[config.mk]
export PLATFORM = asap7
export DESIGN_NAME = cpu_sequencer
export DESIGN_NICKNAME = d
export VERILOG_FILES = /design/src/rtl/cpu_pkg.sv /design/src/rtl/cpu_sequencer_instr_field_decode.sv /design/src/rtl/cpu_sequencer.sv
export SDC_FILE = /design/constraint.sdc
export NUM_CORES = 1
export LEC_CHECK = 0
export ABC_CLOCK_PERIOD_IN_PS = 240
export BUFFER_PORTS_ARGS = -buffer_cell BUFx2_ASAP7_75t_R
export CORE_MARGIN = 1.2
export CORE_UTILIZATION = 48
export CORNER = BC
export CTS_CLUSTER_DIAMETER = 20
export DETAILED_ROUTE_END_ITERATION = 16
export PLACE_DENSITY = 0.84
export SETUP_SLACK_MARGIN = 5.0
export SYNTH_ARGS = -nofsm -noshare
export SYNTH_HDL_FRONTEND = slang
export SYNTH_SLANG_ARGS = --single-unit
[constraint.sdc]
# times in ps, capacitances in fF
create_clock -name clk -period 240 [get_ports clk]
set_clock_uncertainty 20 [all_clocks]
set_input_delay 36 -clock clk [delete_from_list [all_inputs] [get_ports clk]]
set_output_delay 36 -clock clk [all_outputs]
set_load 0.5 [all_outputs]
[src/rtl/cpu_pkg.sv]
// Shared definitions for the multicycle CPU sequencer:
// state encoding, opcodes and instruction field positions.
package cpu_pkg;

    typedef enum logic [2:0] {
        S_LOAD    = 3'd0,
        S_FETCH   = 3'd1,
        S_DECODE  = 3'd2,
        S_EXECUTE = 3'd3,
        S_MEMWAIT = 3'd4,
        S_HALT    = 3'd5
    } state_t;

    localparam logic [3:0] OP_LDR  = 4'b1100;
    localparam logic [3:0] OP_STR  = 4'b1101;
    localparam logic [3:0] OP_B    = 4'b1110;
    localparam logic [3:0] OP_HALT = 4'b1111;

    localparam int COND_LSB  = 28;
    localparam int OPC_LSB   = 24;
    localparam int S_BIT     = 23;
    localparam int DEST_LSB  = 19;
    localparam int SRC1_LSB  = 15;
    localparam int SRC2_LSB  = 11;
    localparam int SHAMT_LSB = 6;
    localparam int IMM_LSB   = 3;
    localparam int SHCTL_LSB = 0;

    function automatic logic is_mem_op(input logic [3:0] op);
        return (op == OP_LDR) || (op == OP_STR);
    endfunction

endpackage

[src/rtl/cpu_sequencer_instr_field_decode.sv]
// Combinational slicing of the registered instruction
// into the operand/control fields seen by the datapath.
module instr_field_decode
    import cpu_pkg::*;
#(
    parameter int INSTR_WIDTH = 32
) (
    input  logic [INSTR_WIDTH-1:0] instr,
    output logic [3:0]             cond,
    output logic [3:0]             opcode,
    output logic                   s,
    output logic [3:0]             dest,
    output logic [3:0]             src1,
    output logic [3:0]             src2,
    output logic [4:0]             shamt,
    output logic [2:0]             shctl,
    output logic [15:0]            immediate
);

    assign cond      = instr[COND_LSB +: 4];
    assign opcode    = instr[OPC_LSB +: 4];
    assign s         = instr[S_BIT];
    assign dest      = instr[DEST_LSB +: 4];
    assign src1      = instr[SRC1_LSB +: 4];
    assign src2      = instr[SRC2_LSB +: 4];
    assign shamt     = instr[SHAMT_LSB +: 5];
    assign shctl     = instr[SHCTL_LSB +: 3];
    assign immediate = instr[IMM_LSB +: 16];

endmodule

[src/rtl/cpu_sequencer.sv]
// Multicycle control sequencer: owns PC, instruction register,
// fetch/memory handshakes and the retired-instruction counter.
module cpu_sequencer
    import cpu_pkg::*;
#(
    parameter int                  PC_WIDTH    = 8,
    parameter int                  INSTR_WIDTH = 32,
    parameter logic [PC_WIDTH-1:0] RESET_PC    = '0,
    parameter int                  CNT_WIDTH   = 32
) (
    input  logic                   clk,
    input  logic                   rst,
    output logic                   imem_req,
    output logic [PC_WIDTH-1:0]    imem_addr,
    input  logic                   imem_valid,
    input  logic [INSTR_WIDTH-1:0] imem_rdata,
    input  logic                   condition_met,
    input  logic                   dmem_done,
    output logic [3:0]             cond,
    output logic [3:0]             opcode,
    output logic                   s,
    output logic [3:0]             dest,
    output logic [3:0]             src1,
    output logic [3:0]             src2,
    output logic [4:0]             shamt,
    output logic [2:0]             shctl,
    output logic [15:0]            immediate,
    output logic                   exec_en,
    output logic                   dmem_en,
    output logic [PC_WIDTH-1:0]    pc,
    output logic                   halted,
    output logic [CNT_WIDTH-1:0]   instret
);

    state_t                 state;
    logic [INSTR_WIDTH-1:0] instr;
    logic [PC_WIDTH-1:0]    pc_inc;
    logic [PC_WIDTH-1:0]    pc_target;
    logic [CNT_WIDTH-1:0]   instret_inc;
    logic                   skip;
    logic                   is_halt;
    logic                   is_branch;
    logic                   is_mem;

    instr_field_decode #(
        .INSTR_WIDTH(INSTR_WIDTH)
    ) u_decode (
        .instr    (instr),
        .cond     (cond),
        .opcode   (opcode),
        .s        (s),
        .dest     (dest),
        .src1     (src1),
        .src2     (src2),
        .shamt    (shamt),
        .shctl    (shctl),
        .immediate(immediate)
    );

    assign imem_addr   = pc;
    assign pc_inc      = pc + PC_WIDTH'(1);
    assign instret_inc = instret + CNT_WIDTH'(1);
    // Branch target is absolute; bits above PC_WIDTH are dropped.
    assign pc_target   = PC_WIDTH'(immediate);
    assign skip        = (cond != 4'd0) && !condition_met;
    assign is_halt     = (opcode == OP_HALT);
    assign is_branch   = (opcode == OP_B);
    assign is_mem      = is_mem_op(opcode);

    always_ff @(posedge clk or negedge rst) begin
        if (!rst) begin
            state    <= S_LOAD;
            pc       <= RESET_PC;
            instr    <= '0;
            instret  <= '0;
            imem_req <= 1'b0;
            exec_en  <= 1'b0;
            dmem_en  <= 1'b0;
            halted   <= 1'b0;
        end else begin
            unique case (state)
                S_LOAD: begin
                    imem_req <= 1'b1;
                    state    <= S_FETCH;
                end
                S_FETCH: begin
                    if (imem_valid) begin
                        instr    <= imem_rdata;
                        imem_req <= 1'b0;
                        state    <= S_DECODE;
                    end
                end
                S_DECODE: begin
                    if (skip) begin
                        pc       <= pc_inc;
                        imem_req <= 1'b1;
                        state    <= S_FETCH;
                    end else begin
                        exec_en <= 1'b1;
                        state   <= S_EXECUTE;
                    end
                end
                S_EXECUTE: begin
                    exec_en <= 1'b0;
                    unique case (1'b1)
                        is_halt: begin
                            halted  <= 1'b1;
                            instret <= instret_inc;
                            state   <= S_HALT;
                        end
                        is_branch: begin
                            pc       <= pc_target;
                            instret  <= instret_inc;
                            imem_req <= 1'b1;
                            state    <= S_FETCH;
                        end
                        is_mem: begin
                            dmem_en <= 1'b1;
                            state   <= S_MEMWAIT;
                        end
                        default: begin
                            pc       <= pc_inc;
                            instret  <= instret_inc;
                            imem_req <= 1'b1;
                            state    <= S_FETCH;
                        end
                    endcase
                end
                S_MEMWAIT: begin
                    if (dmem_done) begin
                        dmem_en  <= 1'b0;
                        pc       <= pc_inc;
                        instret  <= instret_inc;
                        imem_req <= 1'b1;
                        state    <= S_FETCH;
                    end
                end
                S_HALT: begin
                    state <= S_HALT;
                end
                default: begin
                    state <= S_LOAD;
                end
            endcase
        end
    end

endmodule
### Yosys cells after proc, flatten, opt, wreduce, memory -nomap -nowiden

Cells that the tools add are included.

* register bits after elaboration: 79
* bits of input ports: 37
* output and inout bits: 97
* logic and storage cells: 66

* $add $sub $neg: 2
* eq/ne operators: 16
* muxes and demuxes: 22
* reductions and logical operators: 18

Operators with widths (count)
* 2-to-1 mux 32 bit: 2
* one-hot mux 32 bit (2 select lines): 1
* adder 32 x 1 -> 32 bit, second input constant: 1
* one-hot mux 8 bit (3 select lines): 1
* one-hot mux 3 bit (6 select lines): 1
* equality test 4 bit, second input constant: 4
* 2-to-1 mux 8 bit: 2
* one-hot mux 8 bit (2 select lines): 1
* inequality test 2 bit, second input constant: 7
* adder 8 x 1 -> 8 bit, second input constant: 1
* AND reduction 2 bit: 4
* 2-to-1 mux 1 bit: 7
* equality test 3 x 2 -> 1 bit, second input constant: 2
* equality test 3 bit, second input constant: 2
* 2-to-1 mux 3 bit: 2
* one-hot mux 3 bit (2 select lines): 1
* AND reduction 3 bit: 2
* one-hot mux 1 bit (5 select lines): 1
* AND reduction 5 bit: 1
* nonzero test 5 bit: 1
* one-hot mux 1 bit (2 select lines): 2
* AND reduction 4 bit: 1
* nonzero test 2 bit: 2
* nonzero test 4 bit: 1
* other kinds (8): 8

### Longest topological paths before layout

Gate-level depths: netlist (run 1).

* depth in word-level cells: 5
* mapped depth: 7

### Cells and area by module

Synthesis (run 1) repeated with hierarchy kept, for this count alone.

* cell total of the unflattened synthesis: 457
* area total of the unflattened synthesis: 62.854 µm²

Modules (own cells, without submodules)
* cpu_sequencer: times used 1, cells each 412, area an instance 59.574 µm², sequential area each 29.947 µm²
* instr_field_decode: times used 1, cells each 45, area an instance 3.280 µm², sequential area each 0.000 µm²

### Worst setup path after synthesis (run 1)

OpenSTA, ideal clock, no wires.

* path type: reg2reg
* start point: register instret[1]
* end point: register instret[22]
* library setup time: 15.2 ps
* data arrival time: 193.7 ps
* path slack: 11.1 ps
* cell stages (with the launch flop): 6
* path buffers: 0
* cell sequence: DFFASRHQNx1 OR4x2 OR2x6 OR4x2 OR5x1 XNOR2x1

* longest elaborated chain between the ends: 3
* elaborated cells between the ends (all ways): 4

RTL lines
* start: declaration: line cpu_sequencer.sv:32 `output logic [CNT_WIDTH-1:0] instret`
* start signal: assignment: line cpu_sequencer.sv:108 `instret <= instret_inc;`
* start signal: assignment: line cpu_sequencer.sv:113 `instret <= instret_inc;`
* start signal: assignment: line cpu_sequencer.sv:123 `instret <= instret_inc;`
* adder 32 x 1 -> 32 bit *: line cpu_sequencer.sv:62 `assign instret_inc = instret + CNT_WIDTH'(1);`
* 2-to-1 mux 32 bit (on tied branches): line cpu_sequencer.sv:130, cpu_sequencer.sv:105
* one-hot mux 32 bit (2 select lines) *: line cpu_sequencer.sv:81 `unique case (state)`

Every way passes the cells marked *; elsewhere a longest branch is shown, timed or not. The select of a mux whose other input is x is not followed.
A chain may end at the register's enable or synchronous reset.

### Worst setup path after layout (run 1)

* start point: register instret[10]
* end point: register instret[25]

Same word-level chain as after synthesis.

==> results of run 1 <==
[worst register-to-register path, stage delays in order, from the launching register on]
cell and delay [ps]:
DFFASRHQNx1 54, OR4x1 32, NOR2x1 10, AND5x1 47
AND5x1 36, XNOR2x2 22
[what timing repair did]
| action | CTS | global route |
|---|---|---|
| hold buffers | 67 | 1 |
| setup endpoints to repair | 1 | 5 |
| endpoints found under the hold margin | 113 | 8 |
| setup buffers | 1 | 2 |
| resized for setup | 0 | 0 |
| pin swaps | 0 | 2 |
[placed cells by master, fill, tap and decap left out, types with 2 or more instances in the layout]
master	instances
BUFx2	201
INVx1	83
DFFASRHQNx1	79
TIEHIx1	79
NOR2x1	44
AO21x1	41
OR3x1	20
XNOR2x2	20
BUFx3	19
OA21x2	12
OR4x1	12
AND3x1	9
XNOR2x1	9
BUFx4	9
AND4x1	7
OR5x1	7
OR2x2	6
AND2x2	6
NAND2x1	5
OR4x2	5
AOI211x1	4
AND5x1	4
BUFx6f	4
AO22x1	3
OAI22x1	3
OA211x2	3
AOI22x1	3
INVx2	2
OAI21x1	2
AO32x1	2
OR3x4	2
AOI21x1	2
INVx5	2
INVx3	2
[report_power, final]
part / internal [mW] / switching [mW] / total [mW]
clock network: 0.147 / 0.178 / 0.326
registers: 0.759 / 0.178 / 0.936
logic: 0.713 / 0.646 / 1.36
[cell type report]
type | instances | share of cell area
Clock inverter | 4 | 0.00420
Clock buffer | 11 | 0.0159
Timing Repair Buffer | 224 | 0.203
Inverter | 85 | 0.0450
Sequential cell | 79 | 0.360
Tie cell | 79 | 0.0415
Tap cell | 82 | 0.0287
Multi-Input combinational cell | 235 | 0.302
[routing by layer]
metal / global-route usage / routed length (um) / share of wire / vias to the layer above
M1: - / - / - / 1863
M2: 0.174 / 447 / 0.32 / 2616
M3: 0.201 / 750 / 0.53 / 356
M4: 0.0333 / 135 / 0.095 / 93
M5: 0.0351 / 80 / 0.057 / 2
M6: 0 / 0 / 0 / 0
M7: 0 / 0 / 0 / -
[through the flow]
stage | util | cell area [um^2] | instances | setup slack, ps
after detailed placement | 0.614 | 76.4 | 713 | 7.38
after global routing | 0.670 | 83.3 | 799 | 6.87
after floorplan | - | 64.9 | 513 | 11.1
final | 0.670 | 83.3 | 799 | 10.0
after global placement | 0.614 | 76.4 | 713 | 10.8
after CTS | 0.668 | 83.0 | 796 | 5.77
[cells by family after synthesis]
group | count (synthesis)
XOR/XNOR | 29
flip-flops | 79
AND/OR/NAND/NOR | 129
buffers and inverters | 120
other | 1
AO/OA/AOI/OAI | 77
[worst max-delay path by stage]
stage | startpoint | endpoint | depth (start not counted)
2_1_floorplan | instret[1]$_DFFE_PN0P_ | instret[22]$_DFFE_PN0P_ | 5
3_3_place_gp | state[1]$_DFFE_PN0P_ | instret[6]$_DFFE_PN0P_ | 5
5_1_grt | instret[3]$_DFFE_PN0P_ | instret[27]$_DFFE_PN0P_ | 5
4_1_cts | instret[3]$_DFFE_PN0P_ | instret[22]$_DFFE_PN0P_ | 5
3_5_place_dp | state[1]$_DFFE_PN0P_ | instret[6]$_DFFE_PN0P_ | 5
6_report | instret[10]$_DFFE_PN0P_ | instret[25]$_DFFE_PN0P_ | 5
[registers in the layout, indices dropped and copies added (netlist names)]
name and flops:
halted 1, imem_req 1, instr 32, imem_addr 8, dmem_en 1, state 3
instret 32, exec_en 1
==> results.yml, run 1 <==
synth:
  post_synth_main_area_contributors: "DFFASRHQNx1 (49%), NOR2x1 (6.3%), INVx1 (5.9%)"
  synth.top_cells.by_count: "INVx1 (83), DFFASRHQNx1 (79), NOR2x1 (44)"
  synth_simple_gate_area_frac: 0.199
  ys_seq_elements: 79
  synth_adder_area_share: 0
  post_synth_inst_count: 435
  synthesis.area_um2: 61.4
  synth-seq-area-share: 0.487
  async_set_reset_flop_share_out_of_synthesis: 1.00
  synth_compound_area_frac: 0.132
  synth.yosys.warnings: 1
  postSynth.topFlopCell: "DFFASRHQNx1"
  syn-mean-instance-area_um2: 0.141
  synth_xor_area_frac: 0.0778
  synthMostInstantiatedCell: "INVx1"
  synth.lib_cells_used.distinct: 33
  synth_comb_area_leader: "simple AND/OR/NAND/NOR gates"
  share_of_the_synthesized_area_in_the_top_cell_type: 0.487
  yosys.area.top_type: "DFFASRHQNx1"
detailed_routing:
  drc: 0
  detail_route.wl_per_cell_um: 1.77
  drt_first_pass_iters: 3
  drt_iter0_drcs: 133
  final_wirelength_mm: 1.41
  route.detailed.vias_per_inst: 6.17
  drtAntennaViolNets: 0
  vias: 4930
place:
  io_buffer_count: 133
  hpwlAfterDp_mm: 1.03
  routability_congestion_estimate_from_global_placement: 0.543
setup_path:
  worst-path-buf-inv: 0
  cp.arrival_ps: 248
  setup.reg_to_reg.worst_slack_ps: 10
  critPathTopFamily: "simple AND/OR/NAND/NOR gates"
  r2r-start: "instret[10]$_DFFE_PN0P_"
  endpoint_kind: "flip-flop"
  setup.worst_path.start_class: "flip-flop"
  crit_required_ps: 258
  critical_path.max_fanout: 9
  worstSetupPathType: "flip-flop to flip-flop"
  crit_chain: "OR4x1 -> NOR2x1 -> AND5x1 -> AND5x1 -> XNOR2x2"
  regToRegEndpoint: "instret[25]$_DFFE_PN0P_"
  worst_r2r_path_depth: 5
  worst_path_largest_cell_delay_ps: 54
  slowest_stage_cell_cp: "DFFASRHQNx1"
  crit_path_most_repeated_cell: "AND5x1"
cells_and_area:
  antenna-diode-count: 0
  multi_input_comb_area_um2: 25.1
  syn2layout_area_growth_pct: 35.5
  sequential_cell_area_um2: 29.9
  design.final.nets: 750
  fillCellCount: 583
  post_route_cells_drive_above_1_share: 0.416
run:
  max_cap_viols: 0
die:
  fp.coreArea_um2: 124
  ioPinCount: 134
  die_y_um: 13.7
  initial_utilization: 0.494
  rows: 41
  design.die.area_um2: 188
  die_width_um: 13.7
pwr:
  p_leak_nw: 45.0
  power_mw: 2.62
  max-vdd-ir-drop_uv: 13000
  powerDensity_nw_per_um2: 31500
sta:
  final_clock_period_utilization_by_the_worst_path: 0.958
  setup-violations-final: 0
  slew_headroom: 0.419
  finalHoldViolCount: 1
  timing.fmax_ghz: 4.35
  worst-slew-pin-transition_ps: 186
  totalNegativeSetupSlack_ps: 0
  grt_setup_unrepaired: "no"
  hold_slack_ps: -0.847
  layout_min_cycle_time_ps: 230
  drv_slew: 0
status:
  failing_checks: "hold timing"
  status: "finished with violations"
clock_network:
  clk_transition_reported_paths_ps: 20
  cts_num_sinks: 79
  clock_root_buffer_master: "BUFx4"
  cts_made_buffers: 9
  clk_path_buf_depth: 2
  clkLatencyLatePin_ps: 48
  cts_htree_levels: 3
  tritoncts: "done"
grt:
  grt_pass1_wl_mm: 2.31
  groute.usage.overall: 0.0912
  grt_start_max_net_pins: 80
  number_of_global_route_vias_before_repair: 4848
  grt-ovfl-total: 0
min_path:
  hold_path.class: "input port to async pin"
Power figures use the tool's default switching activity.
==> run 2, diff against run 1 <==
CORE_MARGIN = 1   (was 1.2)
CTS_BUF_LIST = BUFx16f_ASAP7_75t_R   (was default)
==> results.yml, run 2 (synthesis gave the netlist of run 1 again) <==
pwr:
  power_mw: 2.86
  max-vdd-ir-drop_uv: 16800
  p_leak_nw: 45.4
  power.switching_fraction: 0.366
  powerDensity_nw_per_um2: 34600
  power.sequential.fraction: 0.332
  switching_power_mw: 1.05
  power_report.internal_total_mw: 1.81
  comb_power_share: 0.463
  p_clk_frac: 0.205
grt:
  grt-ovfl-total: 0
  number_of_global_route_vias_before_repair: 4694
  grt_start_max_net_pins: 41
  grt_pass1_wl_mm: 2.20
  groute.usage.overall: 0.0952
cells_and_area:
  post_route_cells_drive_above_1_share: 0.388
  sequential_cell_area_um2: 29.9
  design.final.nets: 715
  layoutNonFillerInstCount: 765
  finish.utilization: 0.661
  most_common_library_cell_in_the_layout_ignoring_fill_and_taps: "BUFx2"
  layout_common_cells: "BUFx2 (167), INVx1 (83), DFFASRHQNx1 (79), TIEHIx1 (79), NOR2x1 (44)"
  syn2layout_area_growth_pct: 34.4
  final_cell_area_um2: 82.6
  antenna-diode-count: 0
  fillCellCount: 590
  multi_input_comb_area_um2: 25.3
place:
  io_buffer_count: 133
  hpwlAfterDp_mm: 1.03
  dpl_cell_area_um2: 76.5
  place_inst: 715
  routability_congestion_estimate_from_global_placement: 0.592
sta:
  totalNegativeSetupSlack_ps: 0
  layout_min_cycle_time_ps: 230
  timing.fmax_ghz: 4.35
  grt_setup_unrepaired: "no"
  finalHoldViolCount: 0
  slew_headroom: 0.758
  drv_slew: 0
  worst-slew-pin-transition_ps: 77.3
  setup-violations-final: 0
  final_clock_period_utilization_by_the_worst_path: 0.958
detailed_routing:
  detail_route.wl_per_cell_um: 1.78
  drt_first_pass_iters: 2
  m2Wirelength_um: 436
  dr_wl_m4_um: 128
  drtAntennaViolNets: 0
  drc: 0
  routed.top_layer: "M5"
  vias: 4871
  drt_iter0_drcs: 121
  route.detailed.vias_per_inst: 6.37
  final_wirelength_mm: 1.36
  m3_length_um: 712
setup_path:
  worstSetupPathType: "flip-flop to flip-flop"
  r2r-start: "instret[3]$_DFFE_PN0P_"
  cp.arrival_ps: 232
  critical_path.max_fanout: 8
  endpoint_kind: "flip-flop"
  crit_required_ps: 242
  setup.worst_path.start_class: "flip-flop"
  startpoint: "instret[3]$_DFFE_PN0P_"
status:
  status: "finished clean"
min_path:
  hold_path.class: "input port to flip-flop"
  hold_path_startpoint: "imem_rdata[13]"
clock_network:
  cts_made_buffers: 9
  tritoncts: "done"
  clk_transition_reported_paths_ps: 10
  clkLatencyLatePin_ps: 38
  clk_path_buf_depth: 2
  cts_num_sinks: 79
  cts_htree_levels: 3
  cts.repair_timing.setup_buffer_count: 0
  clock_root_buffer_master: "BUFx16f"
die:
  design.die.area_um2: 177
  die_y_um: 13.3
  die_width_um: 13.3
  ioPinCount: 134
  fp.coreArea_um2: 125
  initial_utilization: 0.492
  rows: 41
run:
  max_cap_viols: 0
==> run 2: power by group through the flow <==
stage / registers (mW) / clock network [mW] / logic [mW]
after floorplan: 0.943 / 0 / 0.929
after global placement: 0.949 / 0 / 1.28
after detailed placement: 0.953 / 0 / 1.31
after CTS: 0.947 / 0.588 / 1.32
after global routing: 0.964 / 0.605 / 1.39
final: 0.949 / 0.586 / 1.33
==> run 2: path summary, 6_finish.rpt <==
path                       depth (start not counted)                       end  slack, ps
max                                                5   instret[11]$_DFFE_PN0P_         10
min reg2reg                                        1  imem_addr[2]$_DFFE_PN0P_         23
max in group asynchronous                          3   instret[15]$_DFFE_PN0P_        168
max reg2reg                                        5   instret[11]$_DFFE_PN0P_         10
min                                                4     instr[13]$_DFFE_PN0P_          2
min in group asynchronous                          3     instr[25]$_DFFE_PN0P_          9
==> run 2: layout make-up <==
type,count,share of cell area
clock buffers,9,0.0350
clock inverters,7,0.00689
inverters,85,0.0454
multi-input cells,235,0.306
flip-flops and latches,79,0.363
well taps,82,0.0290
tie cells,79,0.0418
repair buffers,189,0.173
==> run 2: what timing repair did <==
action,CTS,global route
endpoints found under the setup margin,1,6
resized for setup,0,1
cloned,0,0
hold buffers,34,0
pin swaps,1,4
hold endpoints to repair,46,0
==> run 2: through the flow <==
stage | setup WS, ps | hold slack (ps)
2_1_floorplan | 11.1 | -0.903
3_3_place_gp | 12.4 | 21.7
3_5_place_dp | 8.65 | 21.7
4_1_cts | 5.06 | 0.610
5_1_grt | 5.97 | 0.863
6_report | 10.1 | 2.03
==> run 2: worst max-delay path: stages (launching register included) <==
cell and delay, ps:
DFFASRHQNx1 45, OR4x2 39, OR2x6 23, OR4x2 38, OR3x4 37, XNOR2x1 10
==> run 2: routing by layer <==
metal	global-route usage	vias to the layer above
M3	0.200	350
M4	0.0295	107
M6	0	0
M7	0	-
M1	-	1794
M2	0.192	2620
M5	0.0457	0
==> run 3, diff against run 2 <==
ABC_AREA = 1   (was default)
CORE_UTILIZATION = 49   (was 48)
==> results.yml, run 3 <==
sta:
  worst-slew-pin-transition_ps: 111
  finalHoldViolCount: 0
  totalNegativeSetupSlack_ps: 0
  grt_setup_unrepaired: "yes"
  layout_min_cycle_time_ps: 232
  setup_ws_ps: 7.61
  final_clock_period_utilization_by_the_worst_path: 0.968
  hold_slack_ps: 3.74
  drv_slew: 0
  timing.fmax_ghz: 4.30
  setup-violations-final: 0
  slew_headroom: 0.653
detailed_routing:
  drtAntennaViolNets: 0
  vias: 4864
  drc: 0
  detail_route.wl_per_cell_um: 1.61
  final_wirelength_mm: 1.34
  dr_wl_m4_um: 139
  m2Wirelength_um: 439
  route.detailed.vias_per_inst: 5.85
  drt_first_pass_iters: 4
  drt_iter0_drcs: 83
  m3_length_um: 679
place:
  dpl_cell_area_um2: 81.7
  worst_slack_at_placement_ps: 12.0
  hpwlAfterDp_mm: 1.08
  io_buffer_count: 133
  routability_congestion_estimate_from_global_placement: 0.575
cells_and_area:
  layout_common_cells: "BUFx2 (166), INVx1 (94), NOR2x1 (93), DFFASRHQNx1 (79), TIEHIx1 (79)"
  final_cell_area_um2: 87.6
  post_route_cells_drive_above_1_share: 0.348
  fillCellCount: 655
  sequential_cell_area_um2: 29.9
  multi_input_comb_area_um2: 29.9
  most_common_library_cell_in_the_layout_ignoring_fill_and_taps: "BUFx2"
  design.final.nets: 779
  syn2layout_area_growth_pct: 31.7
  antenna-diode-count: 0
pwr:
  p_leak_nw: 45.6
  power_mw: 2.56
  max-vdd-ir-drop_uv: 10700
  powerDensity_nw_per_um2: 29200
clock_network:
  cts_htree_levels: 3
  clock_root_buffer_master: "BUFx16f"
  clk_transition_reported_paths_ps: 9
  tritoncts: "done"
  cts_made_buffers: 9
  clk_path_buf_depth: 2
  cts_num_sinks: 79
  clkLatencyLatePin_ps: 38
grt:
  gr-usage-m3: 0.193
  grt-ovfl-total: 0
  busiest_layer: "M3"
  grt_util_m2: 0.182
  grt_pass1_wl_mm: 2.18
  grt.m4_usage: 0.0308
  grt_start_max_net_pins: 45
  number_of_global_route_vias_before_repair: 4862
  groute.usage.overall: 0.0917
synth:
  postSynth.topFlopCell: "DFFASRHQNx1"
  yosys.area.top_type: "DFFASRHQNx1"
  synth.yosys.warnings: 1
  syn-mean-instance-area_um2: 0.134
  post_synth_main_area_contributors: "DFFASRHQNx1 (45%), NOR2x1 (12%), INVx1 (6.1%)"
  share_of_the_synthesized_area_in_the_top_cell_type: 0.450
  post_synth_inst_count: 498
  synth-seq-area-share: 0.450
  ys_seq_elements: 79
  synthesis.area_um2: 66.5
  synth.lib_cells_used.distinct: 32
  synth.top_cells.by_count: "INVx1 (93), NOR2x1 (93), DFFASRHQNx1 (79)"
  async_set_reset_flop_share_out_of_synthesis: 1.00
die:
  fp.coreArea_um2: 132
  initial_utilization: 0.505
  die_width_um: 13.7
  design.die.area_um2: 186
  ioPinCount: 134
  rows: 42
  die_y_um: 13.7
setup_path:
  crit_chain: "INVx1 -> NOR2x1 -> NAND2x2 -> OAI21x1 -> BUFx6f -> INVx4 -> NOR2x2 -> NAND2x2 -> NOR2x1 -> XOR2x2"
  endpoint_kind: "flip-flop"
  worstSetupPathType: "flip-flop to flip-flop"
  worst-path-buf-inv: 3
  worst_path_largest_cell_delay_ps: 42
  critical_path.max_fanout: 14
  setup.worst_path.start_class: "flip-flop"
  critPathTopFamily: "simple AND/OR/NAND/NOR gates"
  crit_required_ps: 243
  slowest_stage_cell_cp: "DFFASRHQNx1"
  cp.arrival_ps: 236
run:
  max_cap_viols: 0
min_path:
  hold_path.class: "input port to flip-flop"
status:
  status: "finished clean"
## run 3: cell types whose count changed after synthesis, moves of 6 or more
| cell | previous run | this run |
|---|---|---|
| AND4x1 | 8 | 2 |
| AOI21x1 | 2 | 10 |
| INVx1 | 83 | 93 |
| NAND2x1 | 5 | 45 |
| NAND3x1 | 0 | 7 |
| NOR2x1 | 44 | 93 |
| OA21x2 | 12 | 5 |
| OAI21x1 | 2 | 16 |
| OR3x1 | 20 | 0 |
| OR4x1 | 12 | 2 |
| OR5x1 | 7 | 0 |
| XNOR2x1 | 9 | 0 |
| XNOR2x2 | 20 | 1 |
| XOR2x2 | 0 | 24 |
## run 3: worst min-delay path: stages
cell and delay, ps:
BUFx2 10, BUFx2 12, AO21x1 14
## run 3: power by group
group          leakage [nW]  internal (mW)  total, mW  switching, mW
registers              9.00          0.675      0.821          0.146
clock network          3.26          0.352      0.573          0.221
logic                  33.3          0.589       1.17          0.578
total                  45.6           1.62       2.56          0.945
## run 3: timing repair
action                                 in CTS  in global routing
gates resized for setup                     0                  1
setup endpoints to repair                   0                  5
setup buffers                               0                  1
hold buffers                               33                  0
endpoints found under the hold margin      50                  0
## run 3: final timing paths
| kind | slack (ps) | endpoint | cells past startpoint | from |
|---|---|---|---|---|
| worst max-delay path | 8 | instret[27]$_DFFE_PN0P_ | 10 | state[1]$_DFFE_PN0P_ |
| worst min-delay path | 4 | instr[22]$_DFFE_PN0P_ | 3 | imem_rdata[22] |
| worst max register to register | 8 | instret[27]$_DFFE_PN0P_ | 10 | state[1]$_DFFE_PN0P_ |
| worst min register to register | 21 | imem_req$_DFFE_PN0P_ | 1 | imem_req$_DFFE_PN0P_ |
| max in group asynchronous | 126 | instr[27]$_DFFE_PN0P_ | 3 | rst |
| min in group asynchronous | 5 | instr[11]$_DFFE_PN0P_ | 2 | rst |
## run 3: area by class of cell
type,instances,area share
Clock buffer,9,0.0330
Clock inverter,7,0.00566
Inverter,97,0.0498
Multi-Input combinational cell,290,0.342
Sequential cell,79,0.342
Tap cell,84,0.0280
Tie cell,79,0.0394
Timing Repair Buffer,186,0.161
## run 3: kinds of logic after synthesis
logic type / synth area share
AO/OA/AOI/OAI: 0.121
XOR/XNOR: 0.0655
buffers and inverters: 0.101
flip-flops: 0.450
other: 0.000657
AND/OR/NAND/NOR: 0.261
## run 3: per-stage QoR
step	util	instances
2_1_floorplan	-	576
3_5_place_dp	0.621	781
6_report	0.665	831
3_3_place_gp	0.621	781
4_1_cts	0.665	830
5_1_grt	0.665	831
## run 3: metal layers
metal | part of all wire | vias to the layer above
M1 | - | 1888
M2 | 0.33 | 2592
M3 | 0.51 | 301
M4 | 0.10 | 83
M5 | 0.061 | 0
M6 | 0 | 0
M7 | 0 | -
